`config.mk`:
```
export PLATFORM = asap7
export DESIGN_NAME = uart_rx_fifo
export DESIGN_NICKNAME = d
export VERILOG_FILES = /design/src/rtl/uart_pkg.sv /design/src/rtl/uart_fifo_mem.sv /design/src/rtl/uart_rx_fifo.sv
export SDC_FILE = /design/constraint.sdc
export NUM_CORES = 1
export LEC_CHECK = 0
export BUFFER_PORTS_ARGS = -buffer_cell BUFx3_ASAP7_75t_R
export CORE_MARGIN = 3
export CORE_UTILIZATION = 40
export CORNER = BC
export CTS_BUF_LIST = BUFx4_ASAP7_75t_R BUFx8_ASAP7_75t_R
export DETAILED_ROUTE_END_ITERATION = 12
export SETUP_SLACK_MARGIN = 40.0
export SLEW_MARGIN = 5
export SYNTH_ARGS = -nofsm -noshare
export SYNTH_HDL_FRONTEND = slang
export SYNTH_HIERARCHICAL = 1
export SYNTH_MINIMUM_KEEP_SIZE = 0
export SYNTH_SLANG_ARGS = --single-unit
```
`constraint.sdc`:
```
# times in ps, capacitances in fF
create_clock -name pclk -period 218 [get_ports pclk]
set_input_delay 0 -clock pclk [delete_from_list [all_inputs] [get_ports pclk]]
set_output_delay 0 -clock pclk [all_outputs]
set_load 2 [all_outputs]
```
`src/rtl/uart_pkg.sv`:
```
// Shared UART definitions: default widths and depths and the byte type
// carried between RX_READ, TX_WRITE and the APB slaves.
package uart_pkg;

  localparam int UART_DATA_WIDTH    = 8;
  localparam int UART_RX_FIFO_DEPTH = 16;

  typedef logic [UART_DATA_WIDTH-1:0] uart_byte_t;

endpackage : uart_pkg

```
`src/rtl/uart_fifo_mem.sv`:
```
// DEPTH x DATA_WIDTH register file: one synchronous write port and one
// asynchronous read port. Contents are deliberately not reset.
module uart_fifo_mem #(
  parameter int DATA_WIDTH = 8,
  parameter int DEPTH      = 16,
  parameter int AW         = $clog2(DEPTH)
) (
  input  logic                  clk_i,
  input  logic                  we_i,
  input  logic [AW-1:0]         waddr_i,
  input  logic [DATA_WIDTH-1:0] wdata_i,
  input  logic [AW-1:0]         raddr_i,
  output logic [DATA_WIDTH-1:0] rdata_o
);

  logic [DATA_WIDTH-1:0] mem_q [DEPTH];

  // Write port: store one entry per enabled edge.
  always_ff @(posedge clk_i) begin
    if (we_i) mem_q[waddr_i] <= wdata_i;
  end

  assign rdata_o = mem_q[raddr_i];

endmodule : uart_fifo_mem

```
`src/rtl/uart_rx_fifo.sv`:
```
// Receive-side FWFT byte buffer between the UART receiver and the APB read
// path. The receiver cannot stall, so a byte offered while full is dropped
// and recorded in a sticky overrun flag. irq is a registered level.
module uart_rx_fifo
  import uart_pkg::*;
#(
  parameter int DATA_WIDTH = UART_DATA_WIDTH,
  parameter int DEPTH      = UART_RX_FIFO_DEPTH,
  parameter int IRQ_THRESH = 1,
  localparam int AW        = $clog2(DEPTH)
) (
  input  logic                  pclk,
  input  logic                  prstn,
  input  logic                  in_valid,
  output logic                  in_ready,
  input  logic [DATA_WIDTH-1:0] in_data,
  output logic                  out_valid,
  input  logic                  out_ready,
  output logic [DATA_WIDTH-1:0] out_data,
  input  logic                  flush,
  input  logic                  overrun_clr,
  output logic [AW:0]           count,
  output logic                  full,
  output logic                  empty,
  output logic                  overrun,
  output logic                  irq
);

  logic [AW-1:0] rd_ptr_q, rd_ptr_d;
  logic [AW-1:0] wr_ptr_q, wr_ptr_d;
  logic [AW:0]   count_q,  count_d;
  logic          overrun_q, overrun_d;
  logic          irq_q,     irq_d;
  logic          push, pop, drop, wr_en;

  // Flags decode from the registered count only.
  assign full      = (count_q == (AW+1)'(DEPTH));
  assign empty     = (count_q == '0);
  assign out_valid = !empty;

  // A full FIFO still takes a byte when the head leaves in the same cycle.
  assign pop      = out_valid & out_ready;
  assign in_ready = !full | pop;
  assign push     = in_valid & in_ready;
  // A byte discarded by flush is not an overrun.
  assign drop     = in_valid & !in_ready & !flush;
  assign wr_en    = push & !flush;

  // Next-state for pointers, occupancy, sticky overrun and irq level.
  always_comb begin
    rd_ptr_d = rd_ptr_q;
    wr_ptr_d = wr_ptr_q;
    count_d  = count_q;
    if (flush) begin
      rd_ptr_d = '0;
      wr_ptr_d = '0;
      count_d  = '0;
    end else begin
      if (push) wr_ptr_d = wr_ptr_q + AW'(1);
      if (pop)  rd_ptr_d = rd_ptr_q + AW'(1);
      if (push && !pop)      count_d = count_q + (AW+1)'(1);
      else if (pop && !push) count_d = count_q - (AW+1)'(1);
    end
    // Set beats clear when a drop and overrun_clr coincide.
    overrun_d = drop | (overrun_q & !overrun_clr);
    irq_d     = (count_d >= (AW+1)'(IRQ_THRESH)) | overrun_d;
  end

  // State registers, asynchronously cleared.
  always_ff @(posedge pclk or negedge prstn) begin
    if (!prstn) begin
      rd_ptr_q  <= '0;
      wr_ptr_q  <= '0;
      count_q   <= '0;
      overrun_q <= 1'b0;
      irq_q     <= 1'b0;
    end else begin
      rd_ptr_q  <= rd_ptr_d;
      wr_ptr_q  <= wr_ptr_d;
      count_q   <= count_d;
      overrun_q <= overrun_d;
      irq_q     <= irq_d;
    end
  end

  assign count   = count_q;
  assign overrun = overrun_q;
  assign irq     = irq_q;

  uart_fifo_mem #(
    .DATA_WIDTH (DATA_WIDTH),
    .DEPTH      (DEPTH),
    .AW         (AW)
  ) u_mem (
    .clk_i   (pclk),
    .we_i    (wr_en),
    .waddr_i (wr_ptr_q),
    .wdata_i (in_data),
    .raddr_i (rd_ptr_q),
    .rdata_o (out_data)
  );

endmodule : uart_rx_fifo

```
`asap7_excerpts/config.mk`:
```
# From asap7/config.mk (excerpt)
# A value set with ?= is a default, which the design's own settings replace.
export DONT_USE_CELLS          = *x1p*_ASAP7* *xp*_ASAP7*
export DONT_USE_CELLS          += SDF* ICG*
export IO_PLACER_H             ?= M4
export IO_PLACER_V             ?= M5
export PLACE_DENSITY ?= 0.60
export MIN_ROUTING_LAYER       ?= M2
export MIN_CLK_ROUTING_LAYER   ?= M4
export MAX_ROUTING_LAYER       ?= M7
```
`asap7_excerpts/tech.lef`:
```
# From asap7/lef/asap7_tech_1x_201209.lef (excerpt)
LAYER M2
  TYPE ROUTING ;
  DIRECTION HORIZONTAL ;
  WIDTH 0.018 ;
  PITCH 0.045 0.036 ;
END M2
LAYER M3
  TYPE ROUTING ;
  DIRECTION VERTICAL ;
  PITCH 0.036 ;
  WIDTH 0.018 ;
END M3
LAYER M4
  TYPE ROUTING ;
  DIRECTION HORIZONTAL ;
  PITCH 0.048 ;
  WIDTH 0.024 ;
END M4
LAYER M5
  TYPE ROUTING ;
  DIRECTION VERTICAL ;
  PITCH 0.048 ;
  WIDTH 0.024 ;
END M5
LAYER M6
  TYPE ROUTING ;
  DIRECTION HORIZONTAL ;
  PITCH 0.064 ;
  WIDTH 0.032 ;
END M6
LAYER M7
  TYPE ROUTING ;
  DIRECTION VERTICAL ;
  PITCH 0.064 ;
  WIDTH 0.032 ;
  TYPE ROUTING ;
  DIRECTION VERTICAL ;
END M7
# From asap7/lef/asap7sc7p5t_28_R_1x_220121a.lef (excerpt)
SITE asap7sc7p5t
  CLASS CORE ;
  SIZE 0.054 BY 0.270 ;
END asap7sc7p5t
```
`asap7_excerpts/setRC.tcl`:
```
# From asap7/setRC.tcl (excerpt)
# Resistance in kohm and capacitance in fF, per um of wire. Final timing uses extracted values instead.
set_layer_rc -layer M2 -resistance 4.62311E-02 -capacitance 1.84542E-01
set_layer_rc -layer M3 -resistance 3.63251E-02 -capacitance 1.53955E-01
set_layer_rc -layer M4 -resistance 2.03083E-02 -capacitance 1.89434E-01
set_layer_rc -layer M5 -resistance 1.93005E-02 -capacitance 1.71593E-01
set_layer_rc -layer M6 -resistance 1.18619E-02 -capacitance 1.76146E-01
set_layer_rc -layer M7 -resistance 1.25311E-02 -capacitance 1.47030E-01
set_wire_rc -signal -resistance 3.23151E-02 -capacitance 1.73323E-01
set_wire_rc -clock -resistance 5.13971E-02 -capacitance 1.44549E-01
```
`asap7_excerpts/cells.lib`:
```
/* An excerpt, not the whole library; the values are those that the flow read. It holds, for a
   selection of cell families, the type with the most instances after synthesis (run 1). It also
   covers part of the worst setup path after synthesis (run 1). Some of that path's arcs have their
   delay table, with only the index points near the path's slews and loads. Where several tables fit
   an arc's edges, the slowest sets its delay; tables that set no delay on this path are left out.
   Units and nominal conditions, the same in each file, are given once. Everything else is left out.
   */
/* asap7/lib/NLDM/asap7sc7p5t_AO_RVT_FF_nldm_211120.lib.gz */
library (asap7sc7p5t_AO_RVT_FF_nldm_211120) {
  delay_model : table_lookup;
  capacitive_load_unit (1,ff);
  leakage_power_unit : "1pW";
  time_unit : "1ps";
  voltage_unit : "1V";
  nom_temperature : 0;
  nom_voltage : 0.77;
  operating_conditions (PVT_0P77V_0C) {
    process : 1;
    temperature : 0;
    voltage : 0.77;
  }
  lu_table_template (delay_template_7x7_x1) {
    variable_1 : input_net_transition;
    variable_2 : total_output_net_capacitance;
  }
  cell (AO31x2_ASAP7_75t_R) {
    area : 0.23328;
    pin (Y) {
      direction : output;
      function : "(A1 * A2 * A3) + (B)";
      timing () {
        related_pin : "A3";
        timing_sense : positive_unate;
        timing_type : combinational;
        cell_fall (delay_template_7x7_x1) {
          index_1 ("10, 20");
          index_2 ("2.88, 5.76, 11.52");
          values ( \
            "18.4038, 22.2253, 29.1949", \
            "20.6179, 24.4408, 31.4144" \
          );
        }
      }
    }
    pin (A1) {
      direction : input;
      capacitance : 1.23661;
    }
    pin (A2) {
      direction : input;
      capacitance : 1.15767;
    }
    pin (A3) {
      direction : input;
      capacitance : 1.1476;
    }
    pin (B) {
      direction : input;
      capacitance : 0.995971;
    }
  }
}
/* asap7/lib/NLDM/asap7sc7p5t_INVBUF_RVT_FF_nldm_220122.lib.gz */
library (asap7sc7p5t_INVBUF_RVT_FF_nldm_211120) {
  lu_table_template (delay_template_7x7_x1) {
    variable_1 : input_net_transition;
    variable_2 : total_output_net_capacitance;
  }
  cell (BUFx6f_ASAP7_75t_R) {
    area : 0.1458;
    pin (Y) {
      direction : output;
      function : "A";
      timing () {
        related_pin : "A";
        timing_sense : positive_unate;
        timing_type : combinational;
        cell_fall (delay_template_7x7_x1) {
          index_1 ("5, 10, 20, 40");
          index_2 ("5.76, 11.52");
          values ( \
            "13.293, 16.0337", \
            "14.9841, 17.745", \
            "18.0847, 20.795", \
            "22.59, 25.426" \
          );
        }
      }
    }
    pin (A) {
      direction : input;
      capacitance : 1.33316;
    }
  }
  cell (INVx1_ASAP7_75t_R) {
    area : 0.04374;
    pin (Y) {
      direction : output;
      function : "!A";
      timing () {
        related_pin : "A";
        timing_sense : negative_unate;
        timing_type : combinational;
        cell_fall (delay_template_7x7_x1) {
          index_1 ("10, 20, 40");
          index_2 ("1.44, 2.88, 5.76");
          values ( \
            "7.93671, 11.3697, 17.9746", \
            "10.1602, 14.3589, 21.2492", \
            "13.0167, 18.6943, 27.2499" \
          );
        }
      }
    }
    pin (A) {
      direction : input;
      capacitance : 0.683716;
    }
  }
}
/* asap7/lib/NLDM/asap7sc7p5t_OA_RVT_FF_nldm_211120.lib.gz */
library (asap7sc7p5t_OA_RVT_FF_nldm_211120) {
  lu_table_template (delay_template_7x7_x1) {
    variable_1 : input_net_transition;
    variable_2 : total_output_net_capacitance;
  }
  cell (OA21x2_ASAP7_75t_R) {
    area : 0.10206;
    leakage_power () {
      value : 118.393;
    }
    pin (Y) {
      direction : output;
      function : "(A1 * B) + (A2 * B)";
      timing () {
        related_pin : "B";
        timing_sense : positive_unate;
        timing_type : combinational;
        when : "(A1 * !A2)";
        cell_rise (delay_template_7x7_x1) {
          index_1 ("10, 20");
          index_2 ("1.44, 2.88");
          values ( \
            "17.1387, 19.688", \
            "18.9316, 21.4773" \
          );
        }
      }
    }
    pin (A1) {
      direction : input;
      capacitance : 0.618357;
    }
    pin (A2) {
      direction : input;
      capacitance : 0.64849;
    }
    pin (B) {
      direction : input;
      capacitance : 0.636321;
    }
  }
}
/* asap7/lib/NLDM/asap7sc7p5t_SIMPLE_RVT_FF_nldm_211120.lib.gz */
library (asap7sc7p5t_SIMPLE_RVT_FF_nldm_250407) {
  lu_table_template (delay_template_7x7) {
    variable_1 : input_net_transition;
    variable_2 : total_output_net_capacitance;
  }
  cell (AND4x1_ASAP7_75t_R) {
    area : 0.10206;
    pin (Y) {
      direction : output;
      function : "(A * B * C * D)";
      timing () {
        related_pin : "C";
        timing_sense : positive_unate;
        timing_type : combinational;
        cell_fall (delay_template_7x7) {
          index_1 ("5, 10, 20");
          index_2 ("0.72, 1.44");
          values ( \
            "11.5467, 13.4994", \
            "13.2282, 15.187", \
            "16.1292, 18.114" \
          );
        }
      }
    }
    pin (A) {
      direction : input;
      capacitance : 0.65759;
    }
    pin (B) {
      direction : input;
      capacitance : 0.613859;
    }
    pin (C) {
      direction : input;
      capacitance : 0.612111;
    }
    pin (D) {
      direction : input;
      capacitance : 0.630056;
    }
  }
  cell (NAND2x1_ASAP7_75t_R) {
    area : 0.08748;
    cell_leakage_power : 73.0228;
    leakage_power () {
      value : 73.0228;
    }
    pin (Y) {
      direction : output;
      function : "(!A) + (!B)";
      timing () {
        related_pin : "B";
        timing_sense : negative_unate;
        timing_type : combinational;
        cell_rise (delay_template_7x7) {
          index_1 ("5, 10, 20");
          index_2 ("0.72, 1.44, 2.88");
          values ( \
            "6.22961, 8.31209, 12.2772", \
            "7.80387, 9.91639, 13.8902", \
            "10.0462, 12.84, 17.2648" \
          );
        }
      }
    }
    pin (A) {
      direction : input;
      capacitance : 1.07898;
    }
    pin (B) {
      direction : input;
      capacitance : 1.08055;
    }
  }
}
/* asap7/lib/NLDM/asap7sc7p5t_SEQ_RVT_FF_nldm_220123.lib */
library (asap7sc7p5t_SEQ_RVT_FF_nldm_220123) {
  cell (DFFHQNx1_ASAP7_75t_R) {
    area : 0.2916;
    leakage_power () {
      value : 150.698;
    }
    pin (QN) {
      direction : output;
      function : "IQN";
    }
    pin (CLK) {
      direction : input;
      capacitance : 0.52201;
    }
    pin (D) {
      direction : input;
      capacitance : 0.62135;
    }
    ff (IQN,IQNN) {
      clocked_on : "CLK";
      next_state : "!D";
    }
  }
}
```
== Yosys cells after proc, flatten, opt, wreduce, memory -nomap -nowiden ==
Memory sizes are Yosys's and may differ from the RTL's.
Cells that the tools add are included.
Word-level totals
  register bits after elaboration: 15
  RAM bits: 128
  input port bits: 14
  logic and storage cells: 42
  memories kept: 1
Cells by class
  add/sub/neg operators: 4
  $lt $le $gt $ge: 1
  equality and inequality tests: 1
  multiplexer cells: 9
  bitwise operators: 9
  reductions and logical operators: 12
Memory list
  u_mem.mem_q: depth 16, width 8, read ports 1, clocked after Yosys merged registers in 0, write ports 1, RTL line uart_fifo_mem.sv:16  | logic [DATA_WIDTH-1:0] mem_q [DEPTH];
Operator list (count)
  $mux 4: 4
  $mux 5: 3
  $add 4x1->4 const B: 2
  $logic_not 1->1: 7
  $and 1x1->1: 6
  $add 5x1->5 const B: 1
  $eq 5x5->1 const B: 1
  $ge 5x1->1 const B: 1
  $logic_not 5->1: 1
  $sub 5x1->5 const B: 1
  $reduce_bool 2->1: 2
  $or 1x1->1: 3
  $logic_and 1x1->1: 2
  $mux 1: 2

== Longest topological paths before layout ==
Gate-level depths: netlist (run 1).
  depth in word-level cells: 12
  mapped depth: 11
  gate-level depth less buffers: 7

== Hierarchy ==
Netlist (run 1), hierarchy kept.
By module, submodules not included
  uart_fifo_mem: times used 1, cells each 694, area each 90.250 µm²
  uart_rx_fifo: times used 1, cells each 109, area each 14.770 µm²

== Worst setup path after synthesis (run 1) ==
No wires, ideal clock.
  path type: reg-to-reg
  start point: register count_q[0] (netlist: count[0])
  end point: memory u_mem.mem_q[0][5]
  library setup time: 15.1 ps
  arrival time: 232.6 ps
  setup slack: -29.6 ps
  cell stages (with the launch flop): 12
  path buffers: 4
  clock period less this slack: 247.6 ps
  cell sequence: DFFASRHQNx1 BUFx6f AND4x1 BUFx6f AO31x2 NOR2x1 INVx1 OR5x1 BUFx6f BUFx4f NAND2x1 OA21x2
Between the ends
  word-level cells in the longest chain between the ends: 8
  elaborated cells on any way between the ends: 10
  classes of those cells: 1 x eq/ne; 2 x mux; 4 x bitwise; 3 x reduce/logical
RTL lines
  from (decl): RTL line uart_rx_fifo.sv:31  | logic [AW:0] count_q, count_d;
  from (signal assigned): RTL line uart_rx_fifo.sv:80  | count_q <= count_d;
  $logic_not 5->1: RTL line uart_rx_fifo.sv:38  | assign empty = (count_q == '0);
  $logic_not 1->1: RTL line uart_rx_fifo.sv:39  | assign out_valid = !empty;
  $and 1x1->1: RTL line uart_rx_fifo.sv:42  | assign pop = out_valid & out_ready;
  $or 1x1->1 *: RTL line uart_rx_fifo.sv:43  | assign in_ready = !full | pop;
  $and 1x1->1 *: RTL line uart_rx_fifo.sv:44  | assign push = in_valid & in_ready;
  $and 1x1->1 *: RTL line uart_rx_fifo.sv:47  | assign wr_en = push & !flush;
  named net wr_en: RTL line uart_rx_fifo.sv:34  | logic push, pop, drop, wr_en;
  $mux 1 *: RTL line uart_fifo_mem.sv:20  | if (we_i) mem_q[waddr_i] <= wdata_i;
  $mux 1 (implied by the code) *: RTL line uart_fifo_mem.sv:20
  to (decl): RTL line uart_fifo_mem.sv:16
The timed path passes the listed nets; every way through them passes the cells marked *.

== Worst setup path in the final report (run 1) ==
  start point: register rd_ptr_q[1]
  end point: output out_data[4]
Between the ends
  word-level cells in the longest chain between the ends: 1
RTL lines
  from (decl): RTL line uart_rx_fifo.sv:29  | logic [AW-1:0] rd_ptr_q, rd_ptr_d;
  from (signal assigned): RTL line uart_rx_fifo.sv:78  | rd_ptr_q <= rd_ptr_d;
  $mem_v2 16x8
  to (decl): RTL line uart_rx_fifo.sv:19  | output logic [DATA_WIDTH-1:0] out_data,
No other way between the ends.

== The excerpt's cells in the synthesized netlist (run 1) ==
Instances and area
  NAND2x1: count 169, area 14.784 µm²
  DFFHQNx1: count 128, area 37.325 µm²
  OA21x2: count 99, area 10.104 µm²
  INVx1: count 87, area 3.805 µm²
  BUFx6f: count 26, area 3.791 µm²
  AO31x2: count 2, area 0.467 µm²
  AND4x1: count 2, area 0.204 µm²
  types not in the excerpt (29): count 290, area 34.540 µm²
  total: count 803, area 105.020 µm²

== Cell delays on the worst setup path before layout (run 1) ==
No wires, ideal clock.
Launch
  path type: reg-to-reg
  clock arrival at the launching flip-flop: 0.0 ps
Arc by arc
  DFFASRHQNx1: arc CLK->QN, edge in and out rise->fall, input slew 0.0 ps, fanout 1, load capacitance 1.33 fF, arc delay 38.3 ps
  BUFx6f: arc A->Y, edge in and out fall->fall, input slew 18.3 ps, fanout 10, load capacitance 6.52 fF, arc delay 17.9 ps
  AND4x1: arc C->Y, edge in and out fall->fall, input slew 9.2 ps, fanout 1, load capacitance 1.33 fF, arc delay 14.6 ps
  BUFx6f: arc A->Y, edge in and out fall->fall, input slew 9.5 ps, fanout 8, load capacitance 7.91 fF, arc delay 15.9 ps
  AO31x2: arc A3->Y, edge in and out fall->fall, input slew 10.1 ps, fanout 5, load capacitance 4.06 fF, arc delay 20.0 ps
  NOR2x1: arc B->Y, edge in and out fall->rise, input slew 13.6 ps, fanout 3, load capacitance 2.42 fF, arc delay 13.1 ps
  INVx1: arc A->Y, edge in and out rise->fall, input slew 18.6 ps, fanout 8, load capacitance 4.43 fF, arc delay 17.6 ps
  OR5x1: arc C->Y, edge in and out fall->fall, input slew 24.9 ps, fanout 1, load capacitance 1.33 fF, arc delay 36.0 ps
  BUFx6f: arc A->Y, edge in and out fall->fall, input slew 14.8 ps, fanout 7, load capacitance 7.57 fF, arc delay 17.3 ps
  BUFx4f: arc A->Y, edge in and out fall->fall, input slew 10.0 ps, fanout 10, load capacitance 7.35 fF, arc delay 17.7 ps
  NAND2x1: arc B->Y, edge in and out fall->rise, input slew 12.4 ps, fanout 1, load capacitance 0.64 fF, arc delay 8.1 ps
  OA21x2: arc B->Y, edge in and out rise->rise, input slew 12.0 ps, fanout 1, load capacitance 0.62 fF, arc delay 16.1 ps
At the end point
  arrival time: 232.6 ps
  required time: 202.9 ps
  setup slack: -29.6 ps

==> results of run 1 <==
## per-stage QoR
step	power [uW]	cell area, sq um	setup WS, ps
floorplan	1790	108	-13.0
global placement	1900	109	11.3
detailed placement	1900	109	11.6
CTS	2810	125	-27.9
global route	2930	129	-36.4
finish	2860	129	-26.8
## sequential cells by signal, summed over array words and instances (netlist names)
name / count
rd_ptr_q: 4
irq: 1
wr_ptr_q: 4
overrun: 1
u_mem/mem_q: 128
count: 5
## kinds of logic after synthesis
family,share of synthesized area
flip-flops,0.410
buffers and inverters,0.117
AO/OA/AOI/OAI,0.240
other,0.000416
AND/OR/NAND/NOR,0.230
XOR/XNOR,0.00305
## critical path: stages, from the launching register on
cell,delay (ps)
DFFASRHQNx1,43
BUFx6f,20
INVx5,11
BUFx12f,16
NAND2x1,6
OA211x2,25
OA33x2,30
AND2x2,16
BUFx3,13
## cell usage in the layout (no fill, tap or decap), types with 10 or more instances in the layout
| cell type | n |
|---|---|
| AO21x1 | 29 |
| BUFx12f | 11 |
| BUFx2 | 48 |
| BUFx3 | 54 |
| BUFx6f | 29 |
| BUFx8 | 16 |
| DFFASRHQNx1 | 15 |
| DFFHQNx1 | 128 |
| INVx1 | 83 |
| NAND2x1 | 88 |
| NAND2x2 | 82 |
| NOR2x2 | 32 |
| OA211x2 | 65 |
| OA21x2 | 99 |
| OA33x2 | 16 |
| OR4x1 | 10 |
| TIEHIx1 | 15 |
## what timing repair did
action / 4_1_cts / 5_1_grt
resized for setup: 117 / 71
pin swaps: 25 / 16
setup endpoints to repair: 145 / 148
endpoints found under the hold margin: 157 / 2
setup buffers: 12 / 5
gates cloned: 15 / 3
hold buffers: 44 / 1
## per-layer routing
metal / wire, um / vias to the layer above / global-route usage
M1: - / 2895 / -
M3: 1120 / 326 / 0.109
M7: 0 / - / 0
M2: 930 / 4017 / 0.129
M5: 48 / 2 / 0.0115
M6: 0 / 0 / 0
M4: 205 / 32 / 0.0206
## layout make-up
type | instances | area (sq um)
Inverter | 91 | 4.20
Clock buffer | 18 | 3.00
Sequential cell | 143 | 43.0
Tap cell | 118 | 3.44
Multi-Input combinational cell | 497 | 57.1
Timing Repair inverter | 2 | 0.190
Timing Repair Buffer | 150 | 16.4
Fill cell | 1308 | 128
Clock inverter | 14 | 1.34
Tie cell | 15 | 0.656
## path summary, 6_finish.rpt
check                                        start                  to  slack, ps  cells past startpoint
worst max-delay path                   rd_ptr_q[1]         out_data[4]        -27                      8
worst min register to register  u_mem/mem_q[13][5]  u_mem/mem_q[13][5]         46                      2
min in group asynchronous                    prstn            count[2]         13                      7
max in group asynchronous                    prstn            count[0]        166                      8
worst min-delay path                   overrun_clr             overrun          4                      7
worst max register to register            count[0]  u_mem/mem_q[11][4]         11                      8
## power breakdown
group	internal, uW	total [uW]	leakage, uW	switching [uW]
clock network	389	803	0.00340	413
logic	509	836	0.0736	326
registers	1110	1220	0.0184	105
==> out/qor.yml, run 1 <==
coreArea_sq_um: 257
rsz0062_at_grt: "true"
fin_hold_ws_ps: 3.99
clock_skew_ps: 4.57
seq_area_frac_synth: 0.410
final_nets: 931
portBuffers: 32
cap_violations: 0
min-delay-path-class: "in2reg"
status: "finished, violations left"
wl_um: 2300
path_max_fanout: 10
grt_max_degree: 33
path_clk_slew_ps: 15
grt.overflow.total: 0
yosysWarnings: 33
start_util: 0.408
tightest_slew_ps: 71.8
final_layout_size_suffix_gt1_frac: 0.567
clockBufferDepth: 2
drc: 0
syn-cell-area_sq_um: 105
hold_violations: 0
fin_setup_tns_ps: -210
synth-seq-cells: 143
cp-start-kind: "register"
cts_tree: "built"
clock.fmax_ghz: 4.08
dpl.hpwl_um: 1400
fp.dieH_um: 22.2
timing.final.crit_period_ps: 245
maxSlewViolCount: 0
cts_root_buf: "BUFx4"
ant_nets: 0
synthDistinctLibCells: 36
synth_top_area_frac: 0.355
syn_area_per_cell_sq_um: 0.131
cp_data_arrival_time_ps: 245
drtIter0Drc: 162
setup_viol: 8
htreeDepth: 4
syn_inst: 803
final.setup.worst_slack_ps: -26.8
grt_pass1_wl_um: 3500
yosysTopAreaCell: "DFFHQNx1"
vias: 7272
numCtsBuffers: 17
area_growth_pct: 23.2
viasPerCell: 6.94
drt_pass1_iterations: 4
synth.area.top_cells: "DFFHQNx1, NAND2x1, OA21x2, OA211x2, DFFASRHQNx1"
ys_top_cells_by_count: "NAND2x1, DFFHQNx1, OA21x2"
worstSetupEndpointType: "output pin"
grtUsageTotal: 0.0557
critPathKind: "reg2out"
dieArea_sq_um: 493
vdd_ir_drop_max_v: 0.0104
place_congestion: 0.529
leakagePower_uw: 0.0954
wl_per_cell_um: 2.20
cp.required_ps: 218
finalNonFillerCells: 1048
synthArstFlopShare: 0.105
ioPinCount: 33
rows: 59
violations: "setup timing"
die_w_um: 22.2
utilization: 0.503
slew_headroom: 0.776
place_inst: 936
clk_latency_ps: 59
cts.sinks: 143
finalCritPeriodShare: 1.12
power.density_nw_per_um2: 22100
grt_pass1_vias: 6652
diodes: 0
synthFlopType: "DFFHQNx1"
synth.most_common_cell: "NAND2x1"
No activity file was read; power rests on OpenSTA's default activity.
==> inputs of run 2 (changes only) <==
--- a/config.mk
+++ b/config.mk
@@ -9,7 +9,6 @@
 export CORE_MARGIN = 3
 export CORE_UTILIZATION = 40
 export CORNER = BC
-export CTS_BUF_LIST = BUFx4_ASAP7_75t_R BUFx8_ASAP7_75t_R
 export DETAILED_ROUTE_END_ITERATION = 12
 export SETUP_SLACK_MARGIN = 40.0
 export SLEW_MARGIN = 5
==> run 2 against run 1 <==
Sequential cell count is the same. Largest power group unchanged. The flow still finishes with violations (setup timing). Utilization grew 0.49 points. Critical path type unchanged. Critical path depth is the same. Non-clock buffer count grew 3. Sequential share of layout area shrank 0.32 points. Critical endpoint is now out_data[3].
==> out/qor.yml, run 2 (synthesis results as in run 1) <==
violations: "setup timing"
hold_violations: 0  # unchanged
clockBufferDepth: 2  # unchanged
mostFrequentLayoutCell: "DFFHQNx1"
maxSlewViolCount: 0  # unchanged
setup_viol: 8  # unchanged
numCtsBuffers: 17  # unchanged
grtUsageTotal: 0.0561  # +0.000412
cts_tree: "built"
place_congestion: 0.529  # unchanged
cap_violations: 0  # unchanged
critPathKind: "reg2out"
min-delay-path-class: "in2reg"
finalCritPeriodShare: 1.14  # +0.0212
clock.fmax_ghz: 4.01  # -1.9%
pre_cts_slack_ps: 11.6  # unchanged
path_max_fanout: 10  # unchanged
dpl.hpwl_um: 1400  # unchanged
cts.sinks: 143  # unchanged
cts_root_buf: "BUFx4"
final_layout_size_suffix_gt1_frac: 0.571  # +0.00415
crit_start: "rd_ptr_q[1]"
vdd_ir_drop_max_v: 0.0111  # +6.4%
power.density_nw_per_um2: 23200  # +5.2%
ioPinCount: 33  # unchanged
layout_common_cells: "DFFHQNx1, OA21x2, NAND2x1"
clk_latency_ps: 64  # +5 ps
area_growth_pct: 24.4
status: "finished, violations left"
path_clk_slew_ps: 13  # -3 ps
rsz0062_at_grt: "true"
die_w_um: 22.2  # unchanged
finalNonFillerCells: 1050  # +0.19%
drc: 0  # unchanged
rows: 59  # unchanged
clock_skew_ps: 5.93  # +1.36 ps
vias: 7343  # +0.98%
dieArea_sq_um: 493  # unchanged
viasPerCell: 6.99  # +0.78%
slew_headroom: 0.776  # about the same
ant_nets: 0  # unchanged
drt-m2-wl_um: 947  # +1.8%
cp_data_arrival_time_ps: 249  # +5 ps
start_util: 0.408  # unchanged
dr_wl_m4_um: 209  # +2.0%
leakagePower_uw: 0.0970  # +1.7%
regMostFlops: "u_mem/mem_q"
largest_register_ffs: 128  # unchanged
wl_per_cell_um: 2.24  # +1.9%
tightest_slew_ps: 71.6  # -0.240 ps
htreeDepth: 4  # unchanged
coreArea_sq_um: 257  # unchanged
cp-start-kind: "register"
final_nets: 933  # +0.21%
place_inst: 936  # unchanged
final.setup.worst_slack_ps: -31.4  # -4.62 ps
wl_m3_um: 1150  # +2.9%
fp.dieH_um: 22.2  # unchanged
min_from: "out_ready"
grt_pass1_vias: 6664  # +0.18%
wl_um: 2350  # +2.1%
r2r-start: "count[3]"
grt.overflow.total: 0  # unchanged
diodes: 0  # unchanged
worstSetupEndpointType: "output pin"
drt_pass1_iterations: 4  # unchanged
grt_max_degree: 21  # -36%
cp.required_ps: 218  # about the same
portBuffers: 32  # unchanged
grt_pass1_wl_um: 3520  # +0.46%
timing.final.crit_period_ps: 249  # +4.62 ps
drtIter0Drc: 161  # -0.62%
-- run 2: cell count changes in the layout (fill, tap and decap cells not counted), moves of 2 or more --
cell	previous run	this run
BUFx10	2	18
BUFx8	16	0
BUFx2	48	50
INVx1	83	81
BUFx4	5	2
BUFx12	0	2
BUFx4f	3	9
-- run 2: repair_timing --
action / CTS / global route
setup endpoints to repair: 145 / 148
hold endpoints to repair: 158 / 0
resized for setup: 117 / 77
gates cloned: 13 / 6
setup buffers: 14 / 5
hold buffers: 44 / 0
pin swaps: 20 / 15
-- run 2: through the flow --
stage               utilization  hold WS [ps]  area [sq um]  TNS (ps)  total power [uW]
finish                    0.508          1.80           131      -239              3030
global placement          0.423          3.26           109         0              1900
detailed placement        0.423          3.52           109         0              1900
floorplan                     -         -16.9           108      -908              1790
global route              0.508         0.244           131      -306              3110
CTS                       0.488       0.00317           126      -242              2970
-- run 2: path summary, 6_finish.rpt --
path | endpoint | slack (ps) | cells after the start
worst max-delay path | out_data[3] | -31 | 8
worst min-delay path | count[3] | 2 | 6
worst max register to register | u_mem/mem_q[14][4] | 9 | 8
worst min register to register | u_mem/mem_q[13][5] | 46 | 2
max in group asynchronous | rd_ptr_q[1] | 192 | 7
min in group asynchronous | irq | 9 | 7
-- run 2: area by class of cell --
cell class | count | area, sq um
Clock buffer | 21 | 4.02
Clock inverter | 11 | 1.17
Fill cell | 1312 | 127
Inverter | 91 | 4.23
Multi-Input combinational cell | 497 | 57.4
Sequential cell | 143 | 43.0
Tap cell | 118 | 3.44
Tie cell | 15 | 0.656
Timing Repair Buffer | 153 | 16.7
Timing Repair inverter | 1 | 0.0875
-- run 2: critical path, stage by stage, from the launching register on --
cell and delay, ps:
DFFASRHQNx1 42, BUFx6f 19, INVx8 11, BUFx12f 19, NAND2x1 6, OA211x2 27, OA33x2 27, AND2x2 16
BUFx3 13
-- run 2: layer usage --
metal,track usage,vias up,share of wire
M7,0,-,0
M1,-,2899,-
M4,0.0198,40,0.089
M3,0.111,343,0.49
M2,0.130,4059,0.40
M5,0.0124,2,0.019
M6,0,0,0
-- run 2: power by group --
part | switching [uW] | internal (uW)
clock | 431 | 541
combinational | 330 | 512
sequential | 106 | 1110
total | 866 | 2170
